## src/rtl/led_fade_pkg.sv

```systemverilog
// Shared types and constants for the LED fade driver.
// LED_GAMMA_EN adds the gamma helper used by the channels.
package led_fade_pkg;

  localparam int BRIGHT_W = 8;
  localparam logic [BRIGHT_W-1:0] BRIGHT_MAX = {BRIGHT_W{1'b1}};
  localparam logic [BRIGHT_W-1:0] BRIGHT_ONE = {{(BRIGHT_W-1){1'b0}}, 1'b1};

  typedef enum logic [1:0] {
    CH_OFF  = 2'd0,
    CH_UP   = 2'd1,
    CH_ON   = 2'd2,
    CH_DOWN = 2'd3
  } ch_state_e;

`ifdef LED_GAMMA_EN
  // Square law taking the upper byte; full scale is pinned so "on" stays solid.
  function automatic logic [BRIGHT_W-1:0] gamma_map(input logic [BRIGHT_W-1:0] b);
    logic [2*BRIGHT_W-1:0] sq;
    sq = {{BRIGHT_W{1'b0}}, b} * {{BRIGHT_W{1'b0}}, b};
    if (b == BRIGHT_MAX) begin
      gamma_map = BRIGHT_MAX;
    end else begin
      gamma_map = sq[2*BRIGHT_W-1:BRIGHT_W];
    end
  endfunction
`endif

endpackage

```

## src/rtl/led_fade_channel.sv

```systemverilog
// One LED channel: OFF/UP/ON/DOWN ramp FSM, brightness register and PWM compare.
// With LED_GAMMA_EN defined the PWM compare uses the gamma-mapped level.
module led_fade_channel
  import led_fade_pkg::*;
(
  input  logic                clk_i,
  input  logic                rst_ni,
  input  logic                req_i,
  input  logic                fade_tick_i,
  input  logic [BRIGHT_W-1:0] pwm_cnt_i,
  output logic                led_d_o,
  output logic                ramp_o
);

  ch_state_e           state_q, state_d;
  logic [BRIGHT_W-1:0] bright_q, bright_d;
  logic [BRIGHT_W-1:0] level_s;

  // Ramp FSM: a direction change always wins over a fade step in the same cycle.
  always_comb begin
    state_d  = state_q;
    bright_d = bright_q;
    case (state_q)
      CH_OFF: begin
        bright_d = '0;
        if (req_i) begin
          state_d = CH_UP;
        end else begin
          state_d = CH_OFF;
        end
      end
      CH_UP: begin
        if (!req_i) begin
          state_d = CH_DOWN;
        end else if (fade_tick_i) begin
          if (bright_q >= (BRIGHT_MAX - BRIGHT_ONE)) begin
            state_d  = CH_ON;
            bright_d = BRIGHT_MAX;
          end else begin
            bright_d = bright_q + BRIGHT_ONE;
          end
        end else begin
          state_d = CH_UP;
        end
      end
      CH_ON: begin
        bright_d = BRIGHT_MAX;
        if (!req_i) begin
          state_d = CH_DOWN;
        end else begin
          state_d = CH_ON;
        end
      end
      CH_DOWN: begin
        if (req_i) begin
          state_d = CH_UP;
        end else if (fade_tick_i) begin
          if (bright_q <= BRIGHT_ONE) begin
            state_d  = CH_OFF;
            bright_d = '0;
          end else begin
            bright_d = bright_q - BRIGHT_ONE;
          end
        end else begin
          state_d = CH_DOWN;
        end
      end
      default: begin
        state_d  = CH_OFF;
        bright_d = '0;
      end
    endcase
  end

  // State and brightness registers.
  always_ff @(posedge clk_i) begin
    if (!rst_ni) begin
      state_q  <= CH_OFF;
      bright_q <= '0;
    end else begin
      state_q  <= state_d;
      bright_q <= bright_d;
    end
  end

`ifdef LED_GAMMA_EN
  assign level_s = gamma_map(bright_q);
`else
  assign level_s = bright_q;
`endif

  // Full scale must be solid on, which a plain compare against 0..255 cannot give.
  assign led_d_o = (level_s == BRIGHT_MAX) || (level_s > pwm_cnt_i);
  assign ramp_o  = (state_q == CH_UP) || (state_q == CH_DOWN);

endmodule

```

## src/rtl/led_fade_driver.sv

```systemverilog
// PWM fade driver for the HPS LED PIO word: input register, prescalers, PWM counter,
// per-channel ramps and registered outputs. Optional macro LED_GAMMA_EN (see channel).
module led_fade_driver
  import led_fade_pkg::*;
#(
  parameter int N_LED    = 8,
  parameter int PWM_DIV  = 196,
  parameter int FADE_DIV = 195313
) (
  input  logic             FPGA_CLK_50,
  input  logic             rst_n,
  input  logic [N_LED-1:0] led_req,
  output logic [N_LED-1:0] led_out,
  output logic             gpio_mirror,
  output logic             busy
);

  localparam int PWM_PW  = (PWM_DIV  > 1) ? $clog2(PWM_DIV)  : 1;
  localparam int FADE_PW = (FADE_DIV > 1) ? $clog2(FADE_DIV) : 1;
  localparam logic [PWM_PW-1:0]  PWM_LAST  = PWM_PW'(PWM_DIV - 1);
  localparam logic [FADE_PW-1:0] FADE_LAST = FADE_PW'(FADE_DIV - 1);
  localparam logic [PWM_PW-1:0]  PWM_INC   = PWM_PW'(1);
  localparam logic [FADE_PW-1:0] FADE_INC  = FADE_PW'(1);

  logic [N_LED-1:0]    req_q;
  logic [PWM_PW-1:0]   pwm_pre_q, pwm_pre_d;
  logic [FADE_PW-1:0]  fade_pre_q, fade_pre_d;
  logic [BRIGHT_W-1:0] pwm_cnt_q, pwm_cnt_d;
  logic                pwm_tick_s, fade_tick_s;
  logic [N_LED-1:0]    led_out_q;
  logic                gpio_mirror_q;
  logic                busy_q;
  logic [N_LED-1:0]    led_d_s;
  logic [N_LED-1:0]    ramp_s;

  assign pwm_tick_s  = (pwm_pre_q == PWM_LAST);
  assign fade_tick_s = (fade_pre_q == FADE_LAST);

  // Prescaler and PWM counter next-state; pwm_cnt wraps 255 -> 0 naturally.
  always_comb begin
    pwm_pre_d  = pwm_pre_q;
    fade_pre_d = fade_pre_q;
    pwm_cnt_d  = pwm_cnt_q;
    if (pwm_tick_s) begin
      pwm_pre_d = '0;
      pwm_cnt_d = pwm_cnt_q + BRIGHT_ONE;
    end else begin
      pwm_pre_d = pwm_pre_q + PWM_INC;
      pwm_cnt_d = pwm_cnt_q;
    end
    if (fade_tick_s) begin
      fade_pre_d = '0;
    end else begin
      fade_pre_d = fade_pre_q + FADE_INC;
    end
  end

  for (genvar g = 0; g < N_LED; g++) begin : g_ch
    led_fade_channel u_ch (
      .clk_i       (FPGA_CLK_50),
      .rst_ni      (rst_n),
      .req_i       (req_q[g]),
      .fade_tick_i (fade_tick_s),
      .pwm_cnt_i   (pwm_cnt_q),
      .led_d_o     (led_d_s[g]),
      .ramp_o      (ramp_s[g])
    );
  end

  // Input, timebase and output registers; the mirror shares led_out[0]'s next value.
  always_ff @(posedge FPGA_CLK_50) begin
    if (!rst_n) begin
      req_q         <= '0;
      pwm_pre_q     <= '0;
      fade_pre_q    <= '0;
      pwm_cnt_q     <= '0;
      led_out_q     <= '0;
      gpio_mirror_q <= 1'b0;
      busy_q        <= 1'b0;
    end else begin
      req_q         <= led_req;
      pwm_pre_q     <= pwm_pre_d;
      fade_pre_q    <= fade_pre_d;
      pwm_cnt_q     <= pwm_cnt_d;
      led_out_q     <= led_d_s;
      gpio_mirror_q <= led_d_s[0];
      busy_q        <= |ramp_s;
    end
  end

  assign led_out     = led_out_q;
  assign gpio_mirror = gpio_mirror_q;
  assign busy        = busy_q;

endmodule

```

## config.mk

```make
export PLATFORM = asap7
export DESIGN_NAME = led_fade_driver
export DESIGN_NICKNAME = d
export VERILOG_FILES = /design/src/rtl/led_fade_pkg.sv /design/src/rtl/led_fade_channel.sv /design/src/rtl/led_fade_driver.sv
export SDC_FILE = /design/constraint.sdc
export NUM_CORES = 1
export LEC_CHECK = 0
export BUFFER_PORTS_ARGS = -buffer_cell BUFx2_ASAP7_75t_R
export CAP_MARGIN = 30
export CORE_MARGIN = 1
export CORE_UTILIZATION = 45
export CORNER = BC
export CTS_CLUSTER_SIZE = 10
export DETAILED_ROUTE_END_ITERATION = 7
export GPL_ROUTABILITY_DRIVEN = 0
export PLACE_DENSITY = 0.72
export SLEW_MARGIN = 15
export SYNTH_ARGS = -nofsm -noshare
export SYNTH_HDL_FRONTEND = slang
export SYNTH_SLANG_ARGS = --single-unit
```

## constraint.sdc

```tcl
# times in ps, capacitances in fF
create_clock -name FPGA_CLK_50 -period 220 [get_ports FPGA_CLK_50]
set_input_delay 22 -clock FPGA_CLK_50 [delete_from_list [all_inputs] [get_ports FPGA_CLK_50]]
set_output_delay 22 -clock FPGA_CLK_50 [all_outputs]
set_load 1 [all_outputs]
```

==> results of run 1 <==
==> layer usage <==
layer	up-vias	GRT usage (%)	routed length, um	part of all wire, %
M7	-	0	0	0
M6	0	0	2	0.057
M5	2	1.51	37	1.1
M4	45	2.39	355	10
M3	806	20.8	1790	51
M2	7080	23.2	1320	38
M1	5069	-	-	-
==> layout make-up <==
class / count / area [um^2] / share of cell area (%)
flip-flops and latches: 131 / 38.2 / 21.4
well taps: 138 / 4.02 / 2.25
clock buffers: 23 / 4.53 / 2.54
clock inverters: 9 / 0.802 / 0.449
inverters: 131 / 5.73 / 3.21
multi-input cells: 960 / 105 / 58.8
repair buffers: 226 / 20.2 / 11.3
==> power by group <==
group | switching (uW) | internal (uW) | total (uW)
combinational | 675 | 756 | 1430
sequential | 107 | 1050 | 1160
clock | 417 | 600 | 1020
==> repair_timing <==
item | in CTS | in global routing
setup endpoints to repair | 50 | 60
setup buffers | 5 | 3
endpoints found under the hold margin | 10 | 0
cloned | 0 | 0
gates resized for setup | 7 | 9
hold buffers | 27 | 0
pin swaps | 3 | 7
==> sequential cells by signal, indices dropped and copies added, names as in the netlist <==
name                flops
g_ch.u_ch.bright_q     64
fade_pre_q             18
g_ch.u_ch.state_q      16
led_out                 8
pwm_cnt_q               8
pwm_pre_q               8
req_q                   8
busy                    1
==> cells by family after synthesis <==
logic type | share of synthesized area (%)
simple gates | 27.6
compound gates | 30.5
buf+inv | 9.50
flops | 24.2
xor+xnor | 7.63
fa+ha+maj | 0.500
==> per-stage QoR <==
stage | instance area, um^2 | utilization (%)
2_1_floorplan | 158 | -
3_3_place_gp | 170 | 48.8
3_5_place_dp | 170 | 48.8
4_1_cts | 178 | 51.1
5_1_grt | 179 | 51.3
6_report | 179 | 51.3
==> how the worst min path moves through the flow <==
stage | start | to | slack [ps] | cells past startpoint
2_1_floorplan | led_req[0] | req_q[0]$_SDFF_PN0_ | 24 | 1
3_3_place_gp | led_req[3] | req_q[3]$_SDFF_PN0_ | 36 | 2
3_5_place_dp | led_req[2] | req_q[2]$_SDFF_PN0_ | 36 | 2
4_1_cts | led_req[7] | req_q[7]$_SDFF_PN0_ | 0.3 | 5
5_1_grt | led_req[5] | req_q[5]$_SDFF_PN0_ | 2 | 5
6_report | led_req[5] | req_q[5]$_SDFF_PN0_ | 5 | 5
==> synth_stat cells, types with 23 or more instances <==
library cell and number:
AND2x2 64, AND3x1 72, AO21x1 69, AO221x1 37, AO32x1 33, AOI21x1 35
BUFx2 103, DFFHQNx1 131, INVx1 131, NAND2x1 111, NOR2x1 30, OA211x2 77
OA21x2 81, OAI21x1 23, OR2x2 26, OR3x1 60, OR4x1 46, XNOR2x2 50
XOR2x2 25
==> worst register-to-register path: stages, from the launching register on <==
cell and delay, ps:
DFFHQNx1 38, OR4x2 34, OR4x1 32, OR3x2 29, BUFx6f 16, OA21x2 26, BUFx6f 17, NAND2x1 7
OA211x2 21
==> impl_metrics.json, run 1 <==
{
  "stdcell_count": 1618,
  "synthArstFlopShare_pct": 0,
  "max_cap_violations": 0,
  "rsz0062_at_grt": "yes",
  "cp_top_family": "simple AND/OR/NAND/NOR gates",
  "clock-sinks": 131,
  "synth_top_cell_by_area": "DFFHQNx1",
  "start_util_pct": 45.3,
  "cts_max_path_buffers": 2,
  "grt-ovfl-total": 0,
  "violations": "negative setup slack",
  "synth_cell_types": 39,
  "critical_path_required_ps": 275,
  "synth_cells": 1340,
  "cp_max_fo": 9,
  "fin_ws_ps": -9.83,
  "timing.final.max_slew_violations": 0,
  "drt_drc_violations_left": 0,
  "synth_top_cell_area_share_pct": 24.2,
  "drtPass1Iterations": 6,
  "worstPathCellList": "OR4x2 -> OR4x1 -> OR3x2 -> BUFx6f -> OA21x2 -> BUFx6f -> NAND2x1 -> OA211x2",
  "dp_cells": 1551,
  "vias_per_cell": 8.04,
  "syn-num-nets": 1350,
  "period_needed_ps": 230,
  "hold_violations": 0,
  "core_um2": 348,
  "dieArea_um2": 429,
  "max_freq_mhz": 4350,
  "drive_gt1_share_pct": 41.6,
  "outcome": "finished with violations",
  "die_h_um": 20.7,
  "clk_pin_slew_ps": 13,
  "hp-class": "input port to flip-flop",
  "synth_top_cells_by_area": "DFFHQNx1 24%, NAND2x1 6.2%, OA211x2 5.7%",
  "cpMaxStageDelayCell": "DFFHQNx1",
  "syn_area_um2": 158,
  "n_antenna_cell": 0,
  "clock_latency_ps": 65,
  "wirelength_um": 3500,
  "cp-endpoint": "g_ch[2].u_ch.bright_q[1]$_SDFFE_PN0P_",
  "cts_buffers": 17,
  "worst-setup-path-type": "flip-flop to flip-flop",
  "die_w_um": 20.7,
  "fill_cells": 1774,
  "std_cell_rows": 69,
  "grt_pass1_vias": 11937,
  "finClkSkew_ps": 4.63,
  "r2r_slack_ps": -10,
  "cp-startpoint": "fade_pre_q[4]$_SDFF_PP0_",
  "p_leak_uw": 0.130,
  "reg2reg_depth": 8,
  "port_buffers": 19,
  "synth-seq-cells": 131,
  "htree_num_levels": 4,
  "yosysSeqAreaShare_pct": 24.2,
  "period_share_pct": 104,
  "grt_max_degree": 57,
  "cts_root_buf": "BUFx4",
  "reg2reg_from": "fade_pre_q[4]$_SDFF_PP0_",
  "cts_tree": "done",
  "setup_violations": 41,
  "fin_worst_hold_slack_ps": 5.49,
  "dpl_worst_slack_ps": -6.18,
  "layout_commonest_cell": "BUFx3",
  "cp_num_buf_inv": 2,
  "yosys_warnings": 1,
  "p_total_uw": 3610,
  "pwr_density_cell_mw_per_mm2": 20200,
  "track_usage_pct": 9.90,
  "dp_hpwl_um": 2610,
  "grt_pass1_wl_um": 5650,
  "cp_num_cells": 8,
  "max-slew-margin-rel_pct": 61.5,
  "arrival_ps": 284,
  "path_common_cell": "BUFx6f",
  "drtIter0Drc": 367,
  "ant_nets": 0,
  "setup_tns_ps": -254,
  "nets": 1477,
  "vias": 13002,
  "syn_avg_cell_area_um2": 0.118,
  "wire_per_inst_um": 2.17,
  "layout_common_cells": "161 x BUFx3, 131 x INVx1, 130 x DFFHQNx1, 111 x NAND2x1, 81 x OA21x2",
  "worstMarginPinSlew_ps": 123,
  "cp-end-kind": "flip-flop",
  "critPathLaunchType": "flip-flop",
  "ir_drop_uv": 5840,
  "ys.flop_type": "DFFHQNx1",
  "r2r_end": "g_ch[2].u_ch.bright_q[1]$_SDFFE_PN0P_",
  "ios": 20,
  "area_growth_pct": 13.3,
  "cpPeakStageDelay_ps": 38
}
(Power assumes the default switching activity.)
==> inputs of run 2 (changes only) <==
- HOLD_SLACK_MARGIN: default -> 12.0
==> run 2 against run 1 <==
  * The flow still finishes with violations (negative setup slack)
  * Register-to-register slack about the same
  * Sequential cell count unchanged
  * Sequential power hardly changed
  * Global-route usage barely moved
  * Setup slack worse by 0.050 ps
  * Via count barely moved
  * Clock skew fell by 0.076 ps
  * Clock-buffer cell count unchanged
==> impl_metrics.json, run 2 (synthesized netlist as in run 1, its figures left out) <==
{
  "outcome": "finished with violations",
  "violations": "negative setup slack",
  "cp-startpoint": "fade_pre_q[4]$_SDFF_PP0_",
  "r2r_slack_ps": -10,
  "timing.final.max_slew_violations": 0,
  "path_common_cell": "BUFx6f",
  "dp_cells": 1551,
  "top_regs": "g_ch.u_ch.bright_q (64), fade_pre_q (18), g_ch.u_ch.state_q (16)",
  "period_share_pct": 104,
  "wire_per_inst_um": 2.16,
  "stdcell_count": 1627,
  "ant_nets": 0,
  "hold_violations": 0,
  "vias": 12999,
  "fin_ws_ps": -9.88,
  "setup_tns_ps": -241,
  "cts_tree": "done",
  "drt_drc_violations_left": 0,
  "period_needed_ps": 230,
  "htree_num_levels": 4,
  "largest_reg_flops": 64,
  "die_w_um": 20.7,
  "grt_pass1_vias": 11967,
  "reg2reg_from": "fade_pre_q[4]$_SDFF_PP0_",
  "critical_path_required_ps": 275,
  "max_freq_mhz": 4350,
  "cp-endpoint": "g_ch[5].u_ch.bright_q[3]$_SDFFE_PN0P_",
  "arrival_ps": 285,
  "layout_common_cells": "161 x BUFx3, 131 x INVx1, 130 x DFFHQNx1, 111 x NAND2x1, 81 x OA21x2",
  "core_um2": 348,
  "cts_root_buf": "BUFx4",
  "die_h_um": 20.7,
  "max_cap_violations": 0,
  "start_util_pct": 45.3,
  "r2r_end": "g_ch[5].u_ch.bright_q[3]$_SDFFE_PN0P_",
  "area_growth_pct": 13.8,
  "largest_register": "g_ch.u_ch.bright_q",
  "layout_commonest_cell": "BUFx3",
  "critPathLaunchType": "flip-flop",
  "fin_worst_hold_slack_ps": 17.5,
  "grt_pass1_wl_um": 5660,
  "drive_gt1_share_pct": 41.9,
  "drtPass1Iterations": 4,
  "dp_hpwl_um": 2610,
  "cpMaxStageDelayCell": "DFFHQNx1",
  "dieArea_um2": 429,
  "cp-end-kind": "flip-flop",
  "pwr_density_cell_mw_per_mm2": 20100,
  "wirelength_um": 3510,
  "ios": 20,
  "finClkSkew_ps": 4.55,
  "reg2reg_depth": 8,
  "clk_pin_slew_ps": 13,
  "grt_max_degree": 57,
  "rsz0062_at_grt": "yes",
  "max-slew-margin-rel_pct": 63.5,
  "worst-setup-path-type": "flip-flop to flip-flop",
  "n_antenna_cell": 0,
  "setup_violations": 41,
  "vias_per_cell": 7.99,
  "port_buffers": 19,
  "hp-class": "input port to flip-flop",
  "drtIter0Drc": 387,
  "std_cell_rows": 69,
  "track_usage_pct": 9.91,
  "grt-ovfl-total": 0,
  "worstPathCellList": "OR4x2 -> OR4x1 -> OR3x2 -> BUFx6f -> OA21x2 -> BUFx6f -> NAND2x1 -> OA211x2",
  "ir_drop_uv": 5840,
  "cts_buffers": 17,
  "cp_max_fo": 9,
  "cpPeakStageDelay_ps": 38,
  "clock_latency_ps": 65,
  "worstMarginPinSlew_ps": 117,
  "nets": 1486,
  "cts_max_path_buffers": 2,
  "clock-sinks": 131,
  "p_leak_uw": 0.130
}
[run 2: changes by cell type in the layout (fill, tap and decap cells not counted), sizes merged]
cell / change
BUF: +9
[run 2: worst max-delay path: cells and delay by family (launching register included)]
| kind | cells | cell delay, ps |
|---|---|---|
| DFF | 1 | 38 |
| and+or+nand+nor | 4 | 102 |
| buffers and inverters | 2 | 33 |
| AOI/OAI and AO/OA | 2 | 42 |
[run 2: worst min path at each step]
stage,cells after the start,from,to,slack [ps]
detailed placement,2,led_req[2],req_q[2]$_SDFF_PN0_,36
finish,6,led_req[3],req_q[3]$_SDFF_PN0_,18
global route,6,led_req[5],req_q[5]$_SDFF_PN0_,14
global placement,2,led_req[3],req_q[3]$_SDFF_PN0_,36
CTS,6,led_req[7],req_q[7]$_SDFF_PN0_,12
floorplan,1,led_req[0],req_q[0]$_SDFF_PN0_,24
[run 2: metal layers]
layer	part of all wire [%]	global-route usage (%)	routed length [um]	vias up
M1	-	-	-	5087
M5	1.1	1.53	39	0
M7	0	0	0	-
M6	0	0	0	0
M4	9.5	2.40	332	41
M3	51	20.8	1800	758
M2	38	23.2	1340	7113
[run 2: area by class of cell]
cell class / count / area [um^2]
Clock buffer: 23 / 4.53
Clock inverter: 9 / 0.802
Fill cell: 1775 / 169
Inverter: 131 / 5.73
Multi-Input combinational cell: 960 / 105
Sequential cell: 131 / 38.2
Tap cell: 138 / 4.02
Timing Repair Buffer: 235 / 20.8
[run 2: repair_timing]
item,in CTS,in global routing
resized for setup,7,9
hold buffers,36,0
endpoints found under the setup margin,50,60
hold endpoints to repair,20,0
pin swaps,3,7
setup buffers,5,3
gates cloned,0,0
[run 2: power by group]
group	leakage (uW)	switching [uW]	internal, uW
combinational	0.104	676	758
clock	0.00490	414	599
sequential	0.0213	107	1050
total	0.130	1200	2410
[run 2: per-stage QoR]
step	area (um^2)	util [%]	worst slack (ps)	total power, uW
5_1_grt	179	51.5	-12.6	3710
3_3_place_gp	170	48.8	-4.38	2580
6_report	179	51.5	-9.88	3610
3_5_place_dp	170	48.8	-6.18	2590
2_1_floorplan	158	-	-29.5	2390
4_1_cts	178	51.3	-5.48	3610
==> inputs of run 3 (changes only) <==
- PLACE_DENSITY: 0.72 -> 0.7
- clock period: 220 -> 215 ps (I/O delays scaled with it)
==> run 3 against run 2 <==
  * The flow still finishes with violations (negative setup slack)
  * Setup slack lost 2.1 ps
  * Non-clock buffer count up 27
  * Worst hold slack worse by 1.3 ps
  * Die area unchanged
  * Sequential share of layout area is 0.32 points lower
  * Final cell count is 1.7% higher
  * Clock skew up 0.81 ps
  * Maximum frequency grew 1.3%
  * Routed wire length rose by 0.14%
  * Critical path type unchanged
  * Largest cell class unchanged
  * Highest routed layer unchanged
==> impl_metrics.json, run 3 (synthesized netlist as in run 1, its figures left out) <==
{
  "vias": 13251,
  "critical_path_required_ps": 270,
  "cp_max_fo": 9,
  "wirelength_um": 3510,
  "wire_per_inst_um": 2.12,
  "cp-end-kind": "flip-flop",
  "dieArea_um2": 429,
  "p_total_uw": 3830,
  "n_antenna_cell": 0,
  "hp-class": "input port to flip-flop",
  "grt_util_m3_pct": 20.3,
  "rsz0062_at_grt": "yes",
  "critPathLaunchType": "flip-flop",
  "dp_hpwl_um": 2600,
  "top_regs": "g_ch.u_ch.bright_q (64), fade_pre_q (18), g_ch.u_ch.state_q (16)",
  "port_buffers": 19,
  "cts_tree": "done",
  "use_m2_pct": 23.6,
  "htree_num_levels": 4,
  "fin_ws_ps": -12.0,
  "max-slew-margin-rel_pct": 65.2,
  "worst-setup-path-type": "flip-flop to flip-flop",
  "largest_register": "g_ch.u_ch.bright_q",
  "grt_max_degree": 74,
  "clock_latency_ps": 65,
  "grt_pass1_vias": 11781,
  "cts_max_path_buffers": 2,
  "drt_drc_violations_left": 0,
  "nets": 1513,
  "cts_root_buf": "BUFx4",
  "period_share_pct": 106,
  "drive_gt1_share_pct": 42.7,
  "hold_violations": 0,
  "grt_pass1_wl_um": 5600,
  "fin_worst_hold_slack_ps": 16.2,
  "largest_reg_flops": 64,
  "clock-sinks": 131,
  "timing.final.max_slew_violations": 0,
  "max_freq_mhz": 4400,
  "drtIter0Drc": 411,
  "busiest_layer": "M2",
  "period_needed_ps": 227,
  "std_cell_rows": 69,
  "arrival_ps": 282,
  "pwr_density_cell_mw_per_mm2": 21000,
  "grt-ovfl-total": 0,
  "finClkSkew_ps": 5.36,
  "layout_common_cells": "192 x BUFx3, 131 x INVx1, 130 x DFFHQNx1, 111 x NAND2x1, 81 x OA21x2",
  "p_leak_uw": 0.134,
  "start_util_pct": 45.3,
  "track_usage_pct": 9.82,
  "worstMarginPinSlew_ps": 111,
  "max_cap_violations": 0,
  "violations": "negative setup slack",
  "layout_commonest_cell": "BUFx3",
  "ant_nets": 0,
  "area_growth_pct": 15.5,
  "vias_per_cell": 8.01,
  "use_m4_pct": 1.91,
  "cts_buffers": 17,
  "outcome": "finished with violations",
  "drtPass1Iterations": 4,
  "clk_pin_slew_ps": 14,
  "core_um2": 348,
  "die_h_um": 20.7,
  "die_w_um": 20.7,
  "setup_violations": 56,
  "ios": 20,
  "ir_drop_uv": 7640
}
==> run 3: cell count changes in the layout (fill, tap and decap cells not counted), moves of 2 or more <==
cell / delta
INVx5: +2
INVx3: -2
BUFx3: +31
NOR3x2: -2
BUFx2: -4
BUFx24: +2
NOR3x1: +2
==> run 3: final cells by class <==
type	count	area, um^2
Timing Repair Buffer	262	23.1
Sequential cell	131	38.2
Clock buffer	22	5.03
Fill cell	1695	166
Clock inverter	10	0.977
Tap cell	138	4.02
Multi-Input combinational cell	960	105
Inverter	131	5.73
==> run 3: through the flow <==
| step | setup slack (ps) | cell area [um^2] | TNS, ps | std cells | util (%) |
|---|---|---|---|---|---|
| finish | -12.0 | 182 | -262 | 1654 | 52.3 |
| global route | -16.5 | 182 | -580 | 1654 | 52.3 |
| CTS | -9.67 | 182 | -197 | 1651 | 52.1 |
| detailed placement | -18.5 | 172 | -857 | 1579 | 49.5 |
| global placement | -16.5 | 172 | -656 | 1579 | 49.5 |
| floorplan | -34.5 | 158 | -1466 | 1340 | - |
==> run 3: worst paths after layout <==
kind,start,endpoint,slack [ps],cells after the start
worst min-delay path,led_req[2],req_q[2]$_SDFF_PN0_,16,6
worst min register to register,pwm_pre_q[4]$_SDFF_PP0_,pwm_pre_q[4]$_SDFF_PP0_,49,2
worst max-delay path,fade_pre_q[6]$_SDFF_PP0_,g_ch[5].u_ch.bright_q[1]$_SDFFE_PN0P_,-12,8
worst max register to register,fade_pre_q[6]$_SDFF_PP0_,g_ch[5].u_ch.bright_q[1]$_SDFFE_PN0P_,-12,8
==> run 3: metal layers <==
metal | wire, um | share of wire [%]
M2 | 1380 | 39
M7 | 0 | 0
M5 | 44 | 1.3
M6 | 0 | 0
M3 | 1770 | 50
M4 | 321 | 9.1
==> run 3: timing repair <==
| item | CTS | global route |
|---|---|---|
| pin swaps | 6 | 6 |
| hold buffers | 34 | 0 |
| endpoints found under the setup margin | 86 | 73 |
| gates resized for setup | 5 | 3 |
| endpoints found under the hold margin | 26 | 0 |
| setup buffers | 6 | 3 |
==> run 3: where the power goes <==
| group | switching [uW] | internal [uW] |
|---|---|---|
| Combinational | 696 | 789 |
| Sequential | 111 | 1080 |
| Clock | 453 | 701 |
| Total | 1260 | 2570 |
==> run 3: critical path, stage by stage, from the launching register on <==
cell	delay, ps
DFFHQNx1	39
OR4x2	34
OR4x1	28
OR3x2	28
BUFx6f	16
OA21x2	23
BUFx6f	16
NAND2x1	7
OA211x2	21
